### config.mk
export PLATFORM = ihp-sg13g2
export DESIGN_NAME = uart_rx_flat
export DESIGN_NICKNAME = d
export VERILOG_FILES = /design/src/rtl/uart_pkg.sv /design/src/rtl/uart_rx_if.sv /design/src/rtl/sync2.sv /design/src/rtl/uart_rx.sv /design/src/flat_wrapper.sv
export SDC_FILE = /design/constraint.sdc
export NUM_CORES = 1
export LEC_CHECK = 0
export ABC_CLOCK_PERIOD_IN_PS = 1300
export BUFFER_PORTS_ARGS = -buffer_cell sg13g2_buf_4
export CAP_MARGIN = 20
export CORE_MARGIN = 17
export CORE_UTILIZATION = 57
export DETAILED_ROUTE_END_ITERATION = 7
export HOLD_SLACK_MARGIN = 0.12
export MAX_ROUTING_LAYER = Metal4
export PLACE_DENSITY = 0.87
export SYNTH_ARGS = -nofsm -noshare
export SYNTH_HDL_FRONTEND = slang
export SYNTH_HIERARCHICAL = 1
export SYNTH_SLANG_ARGS = --single-unit
### constraint.sdc
create_clock -name clk -period 1.3 [get_ports clk]
set_input_delay 0 -clock clk [delete_from_list [all_inputs] [get_ports clk]]
set_output_delay 0 -clock clk [all_outputs]
set_load 0.05 [all_outputs]
### src/rtl/uart_pkg.sv
// Shared UART definitions: frame geometry, receiver/transmitter state encoding
// and the 2-of-3 vote used by the optional glitch filter.
package uart_pkg;

  localparam int unsigned UART_DATA_BITS = 8;

  typedef enum logic [2:0] {
    StIdle,
    StStart,
    StData,
    StStop,
    StBreak
  } uart_state_e;

  function automatic logic maj3(input logic [2:0] v);
    return (v[0] & v[1]) | (v[0] & v[2]) | (v[1] & v[2]);
  endfunction

endpackage

### src/rtl/uart_rx_if.sv
// Receiver-side bundle: serial line and FIFO status in, received byte and
// status strobes out. The slave modport is the receiver's view.
interface uart_rx_if;
  import uart_pkg::*;

  logic                      rx;
  logic                      full;
  logic [UART_DATA_BITS-1:0] data;
  logic                      write;
  logic                      frame_err;
  logic                      overrun;

  modport master (
    output rx,
    output full,
    input  data,
    input  write,
    input  frame_err,
    input  overrun
  );

  modport slave (
    input  rx,
    input  full,
    output data,
    output write,
    output frame_err,
    output overrun
  );

endinterface

### src/rtl/sync2.sv
// Generic two-flop synchronizer for asynchronous pin inputs; both flops
// reset to ResetVal so an idle line does not look like an edge after reset.
module sync2 #(
  parameter logic ResetVal = 1'b1
) (
  input  logic clk,
  input  logic rst_n,
  input  logic d_i,
  output logic q_o
);

  logic [1:0] ff_q;

  always_ff @(posedge clk or negedge rst_n) begin
    if (!rst_n) begin
      ff_q <= {2{ResetVal}};
    end else begin
      ff_q <= {ff_q[0], d_i};
    end
  end

  assign q_o = ff_q[1];

endmodule

### src/rtl/uart_rx.sv
// 8n1 UART receiver with oversampled bit timing and FIFO write/overrun strobes.
// Define UART_RX_MAJORITY_EN to take a 2-of-3 vote at every sample point.
module uart_rx
  import uart_pkg::*;
#(
  parameter int unsigned OVERSAMPLE = 16
) (
  input logic     clk,
  input logic     rst_n,
  uart_rx_if.slave uart_io
);

  localparam int unsigned CntW = $clog2(OVERSAMPLE);
  localparam logic [CntW-1:0] HalfM1 = CntW'(OVERSAMPLE / 2 - 1);
  localparam logic [CntW-1:0] FullM1 = CntW'(OVERSAMPLE - 1);
  localparam logic [2:0] LastBit = 3'(UART_DATA_BITS - 1);

  if ((OVERSAMPLE < 4) || ((OVERSAMPLE % 2) != 0)) begin : g_bad_oversample
    $error("uart_rx: OVERSAMPLE must be even and >= 4");
  end

  logic in_s;
  logic line_now;
  logic smp;

  sync2 #(
    .ResetVal (1'b1)
  ) u_sync (
    .clk   (clk),
    .rst_n (rst_n),
    .d_i   (uart_io.rx),
    .q_o   (in_s)
  );

  // One register stage sits between the synchronizer and all FSM decisions in
  // both builds, so the voted and single-sample variants share identical timing.
`ifdef UART_RX_MAJORITY_EN
  logic [2:0] hist_q;

  always_ff @(posedge clk or negedge rst_n) begin
    if (!rst_n) begin
      hist_q <= 3'b111;
    end else begin
      hist_q <= {hist_q[1:0], in_s};
    end
  end

  assign line_now = hist_q[0];
  assign smp      = maj3(hist_q);
`else
  logic line_q;

  always_ff @(posedge clk or negedge rst_n) begin
    if (!rst_n) begin
      line_q <= 1'b1;
    end else begin
      line_q <= in_s;
    end
  end

  assign line_now = line_q;
  assign smp      = line_q;
`endif

  uart_state_e               state_q;
  logic [CntW-1:0]           cnt_q;
  logic [2:0]                bitn_q;
  logic [UART_DATA_BITS-1:0] shift_q;
  logic [UART_DATA_BITS-1:0] data_q;
  logic                      write_q;
  logic                      ferr_q;
  logic                      ovr_q;

  always_ff @(posedge clk or negedge rst_n) begin
    if (!rst_n) begin
      state_q <= StIdle;
      cnt_q   <= '0;
      bitn_q  <= '0;
      shift_q <= '0;
      data_q  <= '0;
      write_q <= 1'b0;
      ferr_q  <= 1'b0;
      ovr_q   <= 1'b0;
    end else begin
      write_q <= 1'b0;
      ferr_q  <= 1'b0;
      ovr_q   <= 1'b0;
      unique case (state_q)
        StIdle: begin
          if (!line_now) begin
            state_q <= StStart;
            cnt_q   <= '0;
          end
        end
        StStart: begin
          if (cnt_q == HalfM1) begin
            if (smp) begin
              state_q <= StIdle;
            end else begin
              state_q <= StData;
              cnt_q   <= '0;
              bitn_q  <= '0;
            end
          end else begin
            cnt_q <= cnt_q + 1'b1;
          end
        end
        StData: begin
          if (cnt_q == FullM1) begin
            cnt_q   <= '0;
            shift_q <= {smp, shift_q[UART_DATA_BITS-1:1]};
            bitn_q  <= bitn_q + 3'd1;
            if (bitn_q == LastBit) begin
              state_q <= StStop;
            end
          end else begin
            cnt_q <= cnt_q + 1'b1;
          end
        end
        StStop: begin
          // Leave at the stop-bit midpoint to gain half a bit of resync margin.
          if (cnt_q == FullM1) begin
            if (!smp) begin
              ferr_q  <= 1'b1;
              state_q <= StBreak;
            end else if (uart_io.full) begin
              ovr_q   <= 1'b1;
              state_q <= StIdle;
            end else begin
              data_q  <= shift_q;
              write_q <= 1'b1;
              state_q <= StIdle;
            end
          end else begin
            cnt_q <= cnt_q + 1'b1;
          end
        end
        StBreak: begin
          if (line_now) begin
            state_q <= StIdle;
          end
        end
        default: state_q <= StIdle;
      endcase
    end
  end

  assign uart_io.data      = data_q;
  assign uart_io.write     = write_q;
  assign uart_io.frame_err = ferr_q;
  assign uart_io.overrun   = ovr_q;

endmodule

### src/flat_wrapper.sv
// flat-port wrapper written by rule: the top's interface ports become plain ports
module uart_rx_flat import uart_pkg::*;
#(
  parameter int unsigned OVERSAMPLE = 16
)
  (clk, rst_n, uart_io_rx, uart_io_full, uart_io_data, uart_io_write, uart_io_frame_err, uart_io_overrun);
  uart_rx_if uart_io_i ();
  input logic clk;
  input logic rst_n;
  input wire logic [$bits(uart_io_i.rx)-1:0] uart_io_rx;
  input wire logic [$bits(uart_io_i.full)-1:0] uart_io_full;
  output wire logic [$bits(uart_io_i.data)-1:0] uart_io_data;
  output wire logic [$bits(uart_io_i.write)-1:0] uart_io_write;
  output wire logic [$bits(uart_io_i.frame_err)-1:0] uart_io_frame_err;
  output wire logic [$bits(uart_io_i.overrun)-1:0] uart_io_overrun;
  assign uart_io_i.rx = uart_io_rx;
  assign uart_io_i.full = uart_io_full;
  assign uart_io_data = uart_io_i.data;
  assign uart_io_write = uart_io_i.write;
  assign uart_io_frame_err = uart_io_i.frame_err;
  assign uart_io_overrun = uart_io_i.overrun;
  uart_rx #(.OVERSAMPLE(OVERSAMPLE)) u_core (.clk(clk), .rst_n(rst_n), .uart_io(uart_io_i));
endmodule
Word level (Yosys, flattened, before mapping)
Cells that the tools add are included.
{"block": "word_totals", "reg_bits": 32, "inputBits": 4, "out_inout_bits": 11, "word_cells": 65}
{"block": "op_classes", "n_addsub": 2, "eq_ne": 15, "muxes": 29, "bitwise_logic": 1, "n_reduce_logical": 8}
{"cell": "$mux 3", "n": 10}
{"cell": "$mux 4", "n": 4}
{"cell": "$pmux 4 s4", "n": 1}
{"cell": "$pmux 3 s5", "n": 1}
{"cell": "$mux 1", "n": 11}
{"cell": "$ne 2x1->1 const B", "n": 5}
{"cell": "$reduce_and 4->1", "n": 2}
{"cell": "$eq 3x2->1 const B", "n": 2}
{"cell": "$eq 3x3->1 const B", "n": 2}
{"cell": "$ne 2x2->1 const B", "n": 3}
{"cell": "$pmux 3 s2", "n": 1}
{"cell": "$reduce_and 6->1", "n": 1}
{"cell": "$add 4x1->4 const B", "n": 1}
{"cell": "$eq 4x3->1 const B", "n": 1}
{"cell": "$eq 4x4->1 const B", "n": 1}
{"cell": "$reduce_and 2->1", "n": 2}
{"cell": "$reduce_bool 4->1", "n": 1}
{"cell": "$add 3x1->3 const B", "n": 1}
{"cell": "$eq 3x1->1 const B", "n": 1}
{"cell": "$logic_not 3->1", "n": 1}
{"cell": "$mux 2", "n": 1}
{"cell": "$reduce_bool 2->1", "n": 1}
{"cell": "$not 1->1", "n": 1}

Longest topological paths before layout
Gate-level depths: netlist (run 1).
{"block": "depth", "depth_word": 4, "depth_mapped": 5, "ltp_nobuf": 4}

Cells and area by module
Netlist (run 1), hierarchy kept.
{"mod": "uart_rx", "n_inst": 1, "cells_per_inst": 126, "area_each_um2": 2521.9, "seq_area_each_um2": 1469.7}
{"mod": "sync2", "n_inst": 1, "cells_per_inst": 4, "area_each_um2": 112.5, "seq_area_each_um2": 98.0}

Worst setup path after synthesis (run 1)
Ideal clock, no wire load.
{"block": "synth_timing", "path_type": "register to register", "from": "register u_core.cnt_q[3]", "to": "register u_core.data_q[0], in the netlist u_core/uart_io.data[0]", "setup_ns": 0.123, "t_arrival_ns": 0.994, "t_required_ns": 1.177, "setup_slack_ns": 0.183, "stages_incl_launch_ff": 5, "path_buffers": 0, "period_less_slack_ns": 1.117, "path_cell_list": "dfrbpq_1 > and4_1 > nand3_1 > nor3_2 > mux2_1"}
{"block": "synth_via", "elab_chain_cells": 2}
{"item": "start: declaration", "line_no": "uart_rx.sv:66", "source": "logic [CntW-1:0] cnt_q;"}
{"item": "start signal: assignment", "line_no": "uart_rx.sv:105", "source": "cnt_q <= cnt_q + 1'b1;"}
{"item": "start signal: assignment", "line_no": "uart_rx.sv:117", "source": "cnt_q <= cnt_q + 1'b1;"}
{"item": "start signal: assignment", "line_no": "uart_rx.sv:135", "source": "cnt_q <= cnt_q + 1'b1;"}
{"item": "$eq 4x4->1", "line_no": "uart_rx.sv:122", "source": "if (cnt_q == FullM1) begin"}
{"item": "$reduce_and 4->1 (no source line)"}
{"item": "end signal: assignment", "line_no": "uart_rx.sv:130", "source": "data_q <= shift_q;"}
{"item": "end: declaration", "line_no": "uart_rx.sv:69", "source": "logic [UART_DATA_BITS-1:0] data_q;"}
Every way passes these cells.
A chain may end at the register's enable or synchronous reset.

Worst setup path in the final report (run 1)
{"block": "layout_timing", "from": "register u_core.cnt_q[3]", "to": "register u_core.shift_q[4]"}
{"block": "layout_via", "elab_chain_cells": 2}
{"item": "$eq 4x4->1", "line_no": "uart_rx.sv:109", "source": "if (cnt_q == FullM1) begin"}
{"item": "$reduce_and 2->1 (no source line)"}
{"item": "end signal: assignment", "line_no": "uart_rx.sv:111", "source": "shift_q <= {smp, shift_q[UART_DATA_BITS-1:1]};"}
{"item": "end: declaration", "line_no": "uart_rx.sv:68", "source": "logic [UART_DATA_BITS-1:0] shift_q;"}
Every way passes these cells.

==> summary.md, run 1 <==
| Metric | Value |
|---|---|
| Delay-heaviest family, CP | `simple AND/OR/NAND/NOR gates` |
| Final hold violations | `0` |
| Status | `completed` |
| Worst rel slew slack | `0.8956` |
| Worst path max stage delay | `0.27 ns` |
| CP Launch Type | `flop` |
| Final net count | `between 150 and 200` |
| # Post-CTS Setup Buffers | `0` |
| Layout Skew | `between 0.006 and 0.007 ns` |
| Largest net degree at the start of global routing | `9` |
| # Taps | `0` |
| Post-Syn Instances | `130` |
| CTS sink cnt | `32` |
| Drt drc | `0` |
| # port buffers | `14` |
| Initial drt markers | `98` |
| Synth cell types | `28` |
| Number of global-route vias before repair | `1136` |
| Mapped Area | `2635 um^2` |
| Max-slew violation count | `0` |
| Top-level I/O count | `15` |
| Detail Route Antenna Nets | `0` |
| Die area | `~10000 um^2` |
| Syn avg cell area | `approximately 20 um^2` |
| Cell Pwr Density | `727.2 nW/um^2` |
| DIE WIDTH | `102.0 um` |
| Yosys top cell area share | `0.5951` |
| Die Ht | `just over 100 um` |
| Final Cycle Share | `0.9449` |
| Post-DP HPWL | `about 3.0 mm` |
| Leak | `0.1030 uW` |
| CTS Root Cell | `buf_2` |
| Largest family of logic cells by synthesized area | `simple AND/OR/NAND/NOR gates` |
| Crit path time final | `1.228 ns` |
| Num rows | `17` |
| Vias per Instance | `6.616` |
| Initial core utilization | `0.6058` |
| Core area | `4349 um^2` |
| DP Worst Slack | `0.08530 ns` |
| Placer congestion estimate | `0.5811` |
| Max-fanout violation count | `0` |
| Vias post-DR | `1085` |
| Synthesized Nets | `between 100 and 150` |
| First-pass GRT wire length | `6.688 mm` |
| Hold Path Class | `reg -> reg` |
| GRT Overall Usage | `0.08149` |
| ANT cells | `0` |
| Total power after layout | `2189 uW` |
| Initial antenna violation count | `0` |
| Worst skew pair latency | `0.23 ns` |
| Synth warn | `5` |
| First-pass DRT Iterations | `4` |
| Top cells by area, synth | `dfrbpq_1 (60%), mux2_1 (12%), nor3_1 (2.8%), o21ai_1 (2.4%), nor2_1 (2.2%)` |
| Max IR drop VDD | `6.775 mV` |
| Avg WL per Cell | `24.30 um` |
| Fin Setup TNS | `0 ns` |
| Area fraction in compound gates after synthesis | `0.07296` |
| CTS H-tree depth | `3` |
| Setup CP Type | `reg -> reg` |
| Critical-path cell list | `nand4_1 > nor3_1 > buf_1 > mux2_1` |
| Area leader, netlist | `dfrbpq_1` |
| Final setup viols | `0` |
| CTS tree | `done` |
| # Max-Cap Violations | `0` |
| Crit-path max FO | `8` |
| Synthesized flop and latch total | `32` |
| WL final | `3.986 mm` |
| Total CTS buffers | `9` |
| Share of layout cells above drive strength 1 | `0.1768` |
| Max Freq | `814.1 MHz` |
| Tightest Pin Transition | `around 0.26 ns` |
| Simple-gate share of the synthesized area | `0.1722` |
| Hold_ws | `0.1967 ns` |
| Critical Path Sink Type | `flop` |
| CTS max path bufs | `2` |
| Critical Path RT | `1.41 ns` |
| Syn-to-layout area delta | `14.26%` |
| Seq/Total Area, Yosys | `0.5951` |
| Slowest cell on crit path | `dfrbpq_1` |
| Worst-path clk slew | `0.05 ns` |
| Mux share of post-synthesis cell area | `0.1171` |
| Xor/xnor share of the synthesized area | `0` |
| Resize count post-CTS | `0` |
| Total grt overflow | `0` |
| RSZ-0062 raised after global routing | `no` |
| Crit path arrival time | `about 1.3 ns` |
| Worst path bufs/invs | `1` |
| Final worst setup slack | `0.07169 ns` |
-- worst register-to-register path, stage delays in order, from the launching register on --
cell      delay, ns
dfrbpq_1       0.27
nand4_1        0.19
nor3_1         0.23
buf_1          0.22
mux2_1         0.20
-- metal layers --
| layer | vias to the layer above | track usage | wire length [um] |
|---|---|---|---|
| Metal1 | 560 | - | - |
| Metal3 | 32 | 0.08804 | 1758 |
| Metal2 | 493 | 0.1531 | 2072 |
| Metal4 | 0 | 0.0009337 | 155 |
| Metal5 | - | - | 0 |
-- kinds of logic (layout without fill, tap and decap cells) --
logic type             after synthesis  count (layout)
flip-flops                          32              32
AND/OR/NAND/NOR                     47              47
AO/OA/AOI/OAI                       19              19
multiplexers                        17              17
buffers and inverters               15              49
-- flip-flops by register name, summed over array words and instances, names as in the netlist --
signal	count
u_core/u_sync/ff_q	2
u_core/uart_io.data	8
u_core/uart_io.overrun	1
u_core/state_q	3
u_core/line_now	1
u_core/cnt_q	4
u_core/uart_io.write	1
u_core/bitn_q	3
u_core/shift_q	8
u_core/uart_io.frame_err	1
-- layout make-up --
class	count	area (um^2)
flip-flops and latches	32	1568
fillers	197	1339
multi-input cells	83	954.4
repair buffers	29	342.9
clock buffers	9	81.65
inverters	11	63.50
-- report_power, final --
part	internal (uW)	switching, uW	total [uW]
sequential	1440	79.0	1520
combinational	146	192	337
clock	135	198	333
total	1720	469	2190
-- cells in the mapped netlist --
library cell	instances
buf_2	2
a21o_1	1
and3_1	1
mux2_1	17
nand4_1	3
dfrbpq_1	32
a221oi_1	2
nor2b_1	4
nand3_1	3
buf_8	1
or4_1	1
o21ai_1	7
a21oi_1	6
inv_1	9
and2_1	3
inv_2	2
nand2_1	3
a22oi_1	3
nor3_2	1
nor2b_2	1
nor3_1	8
or3_1	1
and4_1	2
nor2_1	8
buf_1	1
nand2b_1	3
or2_1	1
nor4_1	4
-- cells in the final DEF (no fill, tap or decap), drive strengths merged --
cell type,n
nor2b,5
nor3,9
nand4,3
a21oi,6
or3,1
o21ai,7
and4,2
nor4,4
or4,1
inv,11
and2,3
and3,1
a221oi,2
nand3,3
nand2b,3
nand2,3
buf,35
or2,1
a21o,1
a22oi,3
dlygate4sd3,3
dfrbpq,32
mux2,17
nor2,8
-- stage by stage --
stage / util / instance area, um^2 / std cells
after floorplan: - / 2635 / 130
after global placement: 0.6621 / 2879 / 152
after detailed placement: 0.6621 / 2879 / 152
after CTS: 0.6921 / 3010 / 164
after global routing: 0.6921 / 3010 / 164
final: 0.6921 / 3010 / 164
-- repair_timing --
action                                 CTS  global route
setup endpoints to repair                0             0
hold buffers                             3             0
endpoints found under the hold margin   12             0
-- final timing paths --
path,start,end,slack [ns],cells past startpoint
worst max-delay path,u_core/cnt_q[3],u_core/shift_q[4],0.07,4
worst min-delay path,u_core/u_sync/ff_q[0],u_core/u_sync/ff_q[1],0.20,0
worst max register to register,u_core/cnt_q[3],u_core/shift_q[4],0.07,4
worst min register to register,u_core/u_sync/ff_q[0],u_core/u_sync/ff_q[1],0.20,0
max in group asynchronous,rst_n,u_core/uart_io.data[5],0.53,4
min in group asynchronous,rst_n,u_core/u_sync/ff_q[1],0.35,2
(Power assumes the default switching activity.)
==> inputs of run 2 (changes only) <==
SYNTH_HIERARCHICAL = not set   (was 1)
==> run 2 against run 1 <==
Combinational power rose by 50%. Final area increased by 1.9%. Area after synthesis grew 2.1%. Maximum frequency increased by 3.2%. Global-route usage grew 0.46 points. Total power increased by 9.7%. Register-to-register slack improved by 0.04 ns. Cell count rose by 4.3%.
==> summary.md, run 2 <==
| Metric | Value |
|---|---|
| Largest family of logic cells by synthesized area | `simple AND/OR/NAND/NOR gates` |
| Hold Path Class | `reg -> reg` |
| Cell Pwr Density | `roughly 800 nW/um^2` |
| Final net count | `between 150 and 200` |
| Post-synth top cells | `dfrbpq_1 (32), mux2_1 (15), o21ai_1 (12)` |
| Final Cycle Share | `0.9154` |
| Syn-to-layout area delta | `13.96%` |
| Total CTS buffers | `9` |
| Crit path time final | `between 1 and 1.5 ns` |
| R2R setup slack | `0.11 ns` |
| Clock share of power | `0.138` |
| Synthesized Nets | `139` |
| Seq/Total Area, Yosys | `0.5826` |
| Area leader, netlist | `dfrbpq_1` |
| Most common cell after layout, fill and taps aside | `dfrbpq_1` |
| Xor/xnor share of the synthesized area | `0` |
| Slowest cell on crit path | `dfrbpq_1` |
| Finished Core Util | `0.7001` |
| Simple-gate share of the synthesized area | `0.1773` |
| Max Freq | `840.3 MHz` |
| Hold path start | `u_core.u_sync.ff_q[1]` |
| Top-level I/O count | `15` |
| Worst-path clk slew | `0.05 ns` |
| CTS Root Cell | `buf_2` |
| Syn avg cell area | `19.93 um^2` |
| Filler Cell Count | `199` |
| Hold Path Depth | `0` |
| Mux share of post-synthesis cell area | `0.1011` |
| Critical Path Sink Type | `flop` |
| Post-Syn Instances | `135` |
| CTS max path bufs | `2` |
| Sequential share of power | `0.652` |
| Max-fanout violation count | `0` |
| Final hold violations | `0` |
| Die Ht | `102.7 um` |
| Switch Pwr | `576.6 uW` |
| Initial antenna violation count | `0` |
| Crit-path max FO | `8` |
| Comb power frac | `0.211` |
| Yosys top cell area share | `0.5826` |
| Vias per Instance | `6.643` |
| Avg WL per Cell | `24.99 um` |
| Number of global-route vias before repair | `1133` |
| FF-to-FF End | `u_core.uart_io.data[6]` |
| Crit path arrival time | `1.30 ns` |
| CP Launch Type | `flop` |
| Setup CP Type | `reg -> reg` |
| Total grt overflow | `0` |
| First-pass DRT Iterations | `4` |
| Num rows | `17` |
| Core area | `4380 um^2` |
| Fin Setup TNS | `0 ns` |
| GRT Overall Usage | `0.08609` |
| CTS H-tree depth | `3` |
| Leading cell types in the layout, fill and taps excluded | `dfrbpq_1 (32), buf_1 (16), mux2_1 (15), buf_4 (14), o21ai_1 (12)` |
| Top cells by area, synth | `dfrbpq_1 (58%), mux2_1 (10%), o21ai_1 (4.0%), a21oi_1 (3.4%), nand4_1 (2.4%)` |
| RSZ-0062 raised after global routing | `no` |
| # port buffers | `14` |
| First-pass GRT wire length | `7.077 mm` |
| Placer congestion estimate | `around 0.62` |
| Die area | `10550 um^2` |
| Critical-path cell list | `nor2b_2 > nand4_1 > nor3_2 > buf_2 > mux2_1` |
| WL final | `4.274 mm` |
| Largest net degree at the start of global routing | `9` |
| CTS tree | `done` |
| Main synth FF type | `dfrbpq_1` |
| Final setup viols | `0` |
| Top-count cell post-synth | `dfrbpq_1` |
| Detail Route Antenna Nets | `0` |
| Switching Share | `0.2401` |
| Status | `completed` |
| Drt drc | `0` |
| Vias post-DR | `1136` |
| Initial core utilization | `0.6143` |
| Worst rel slew slack | `0.9013` |
| Share of layout cells above drive strength 1 | `0.1637` |
| ANT cells | `0` |
| Layout Skew | `0.007632 ns` |
| Worst path max stage delay | `0.25 ns` |
| Critical Path RT | `between 1 and 1.5 ns` |
| Worst R2R Path Depth | `5` |
| Max IR drop VDD | `8.505 mV` |
| CTS sink cnt | `32` |
| Worst r2r src | `u_core.state_q[1]` |
| Max-slew violation count | `0` |
| Synth cell types | `25` |
| Mapped Area | `2691 um^2` |
| Area fraction in compound gates after synthesis | `0.09373` |
| # Taps | `0` |
| Worst skew pair latency | `0.23 ns` |
| Initial drt markers | `127` |
| # Max-Cap Violations | `0` |
| Min-Delay Endpoint | `u_core.line_now` |
| Tightest Pin Transition | `about 0.25 ns` |
| DIE WIDTH | `102.7 um` |
| Internal | `1825 uW` |
| Post-DP HPWL | `about 3.3 mm` |
| Leak | `about 0.10 uW` |
| Synthesized flop and latch total | `32` |
| Synth warn | `1` |
run 2: layer usage:
layer,GRT usage,wire (um),up-vias
Metal4,0,233,0
Metal1,-,-,581
Metal3,0.08049,1698,46
Metal5,-,0,-
Metal2,0.1798,2342,509
run 2: how the worst max path moves through the flow:
stage                            startpoint                endpoint  cells after the start
after floorplan             u_core.cnt_q[0]  u_core.uart_io.data[0]                      5
after global placement      u_core.cnt_q[1]       u_core.shift_q[0]                      4
after detailed placement  u_core.state_q[1]  u_core.uart_io.data[6]                      5
after CTS                   u_core.cnt_q[2]       u_core.shift_q[2]                      4
after global routing        u_core.cnt_q[2]       u_core.shift_q[2]                      4
final                     u_core.state_q[1]  u_core.uart_io.data[6]                      5
run 2: final cells by class:
class / count / area (um^2) / share of cell area
Clock buffer: 9 / 81.65 / 0.02663
Inverter: 7 / 38.10 / 0.01243
Timing Repair Buffer: 34 / 377.4 / 0.1231
Sequential cell: 32 / 1568 / 0.5112
Multi-Input combinational cell: 89 / 1002 / 0.3266
run 2: power groups by stage:
stage | Clock, uW | Sequential, uW | Combinational [uW]
global placement | 0 | 1570 | 456
global route | 386 | 1570 | 559
CTS | 343 | 1560 | 499
finish | 331 | 1570 | 506
floorplan | 0 | 1550 | 403
detailed placement | 0 | 1580 | 491
run 2: logic make-up after synthesis:
logic type             Yosys count
flip-flops                      32
AO/OA/AOI/OAI                   26
AND/OR/NAND/NOR                 48
multiplexers                    15
buffers and inverters           14
run 2: what timing repair did:
action | 4_1_cts | 5_1_grt
hold buffers | 3 | 0
endpoints found under the setup margin | 0 | 0
setup buffers | 0 | 0
hold endpoints to repair | 8 | 0
gates resized for setup | 0 | 0
run 2: critical path, delay by kind of cell (launching register included):
family,cells,cell delay [ns]
simple gates,3,0.48
flops,1,0.25
mux,1,0.19
buf+inv,1,0.17
run 2: stage by stage:
stage | hold WS (ns) | total power [uW] | cell area, um^2 | setup WS (ns) | instances
floorplan | 0.05084 | 1954 | 2691 | 0.07793 | 135
global placement | 0.1232 | 2027 | 2936 | 0.1907 | 159
detailed placement | 0.1250 | 2071 | 2936 | 0.1309 | 159
CTS | 0.2063 | 2407 | 3066 | 0.1120 | 171
global route | 0.2111 | 2518 | 3066 | 0.02107 | 171
finish | 0.2020 | 2402 | 3066 | 0.1100 | 171
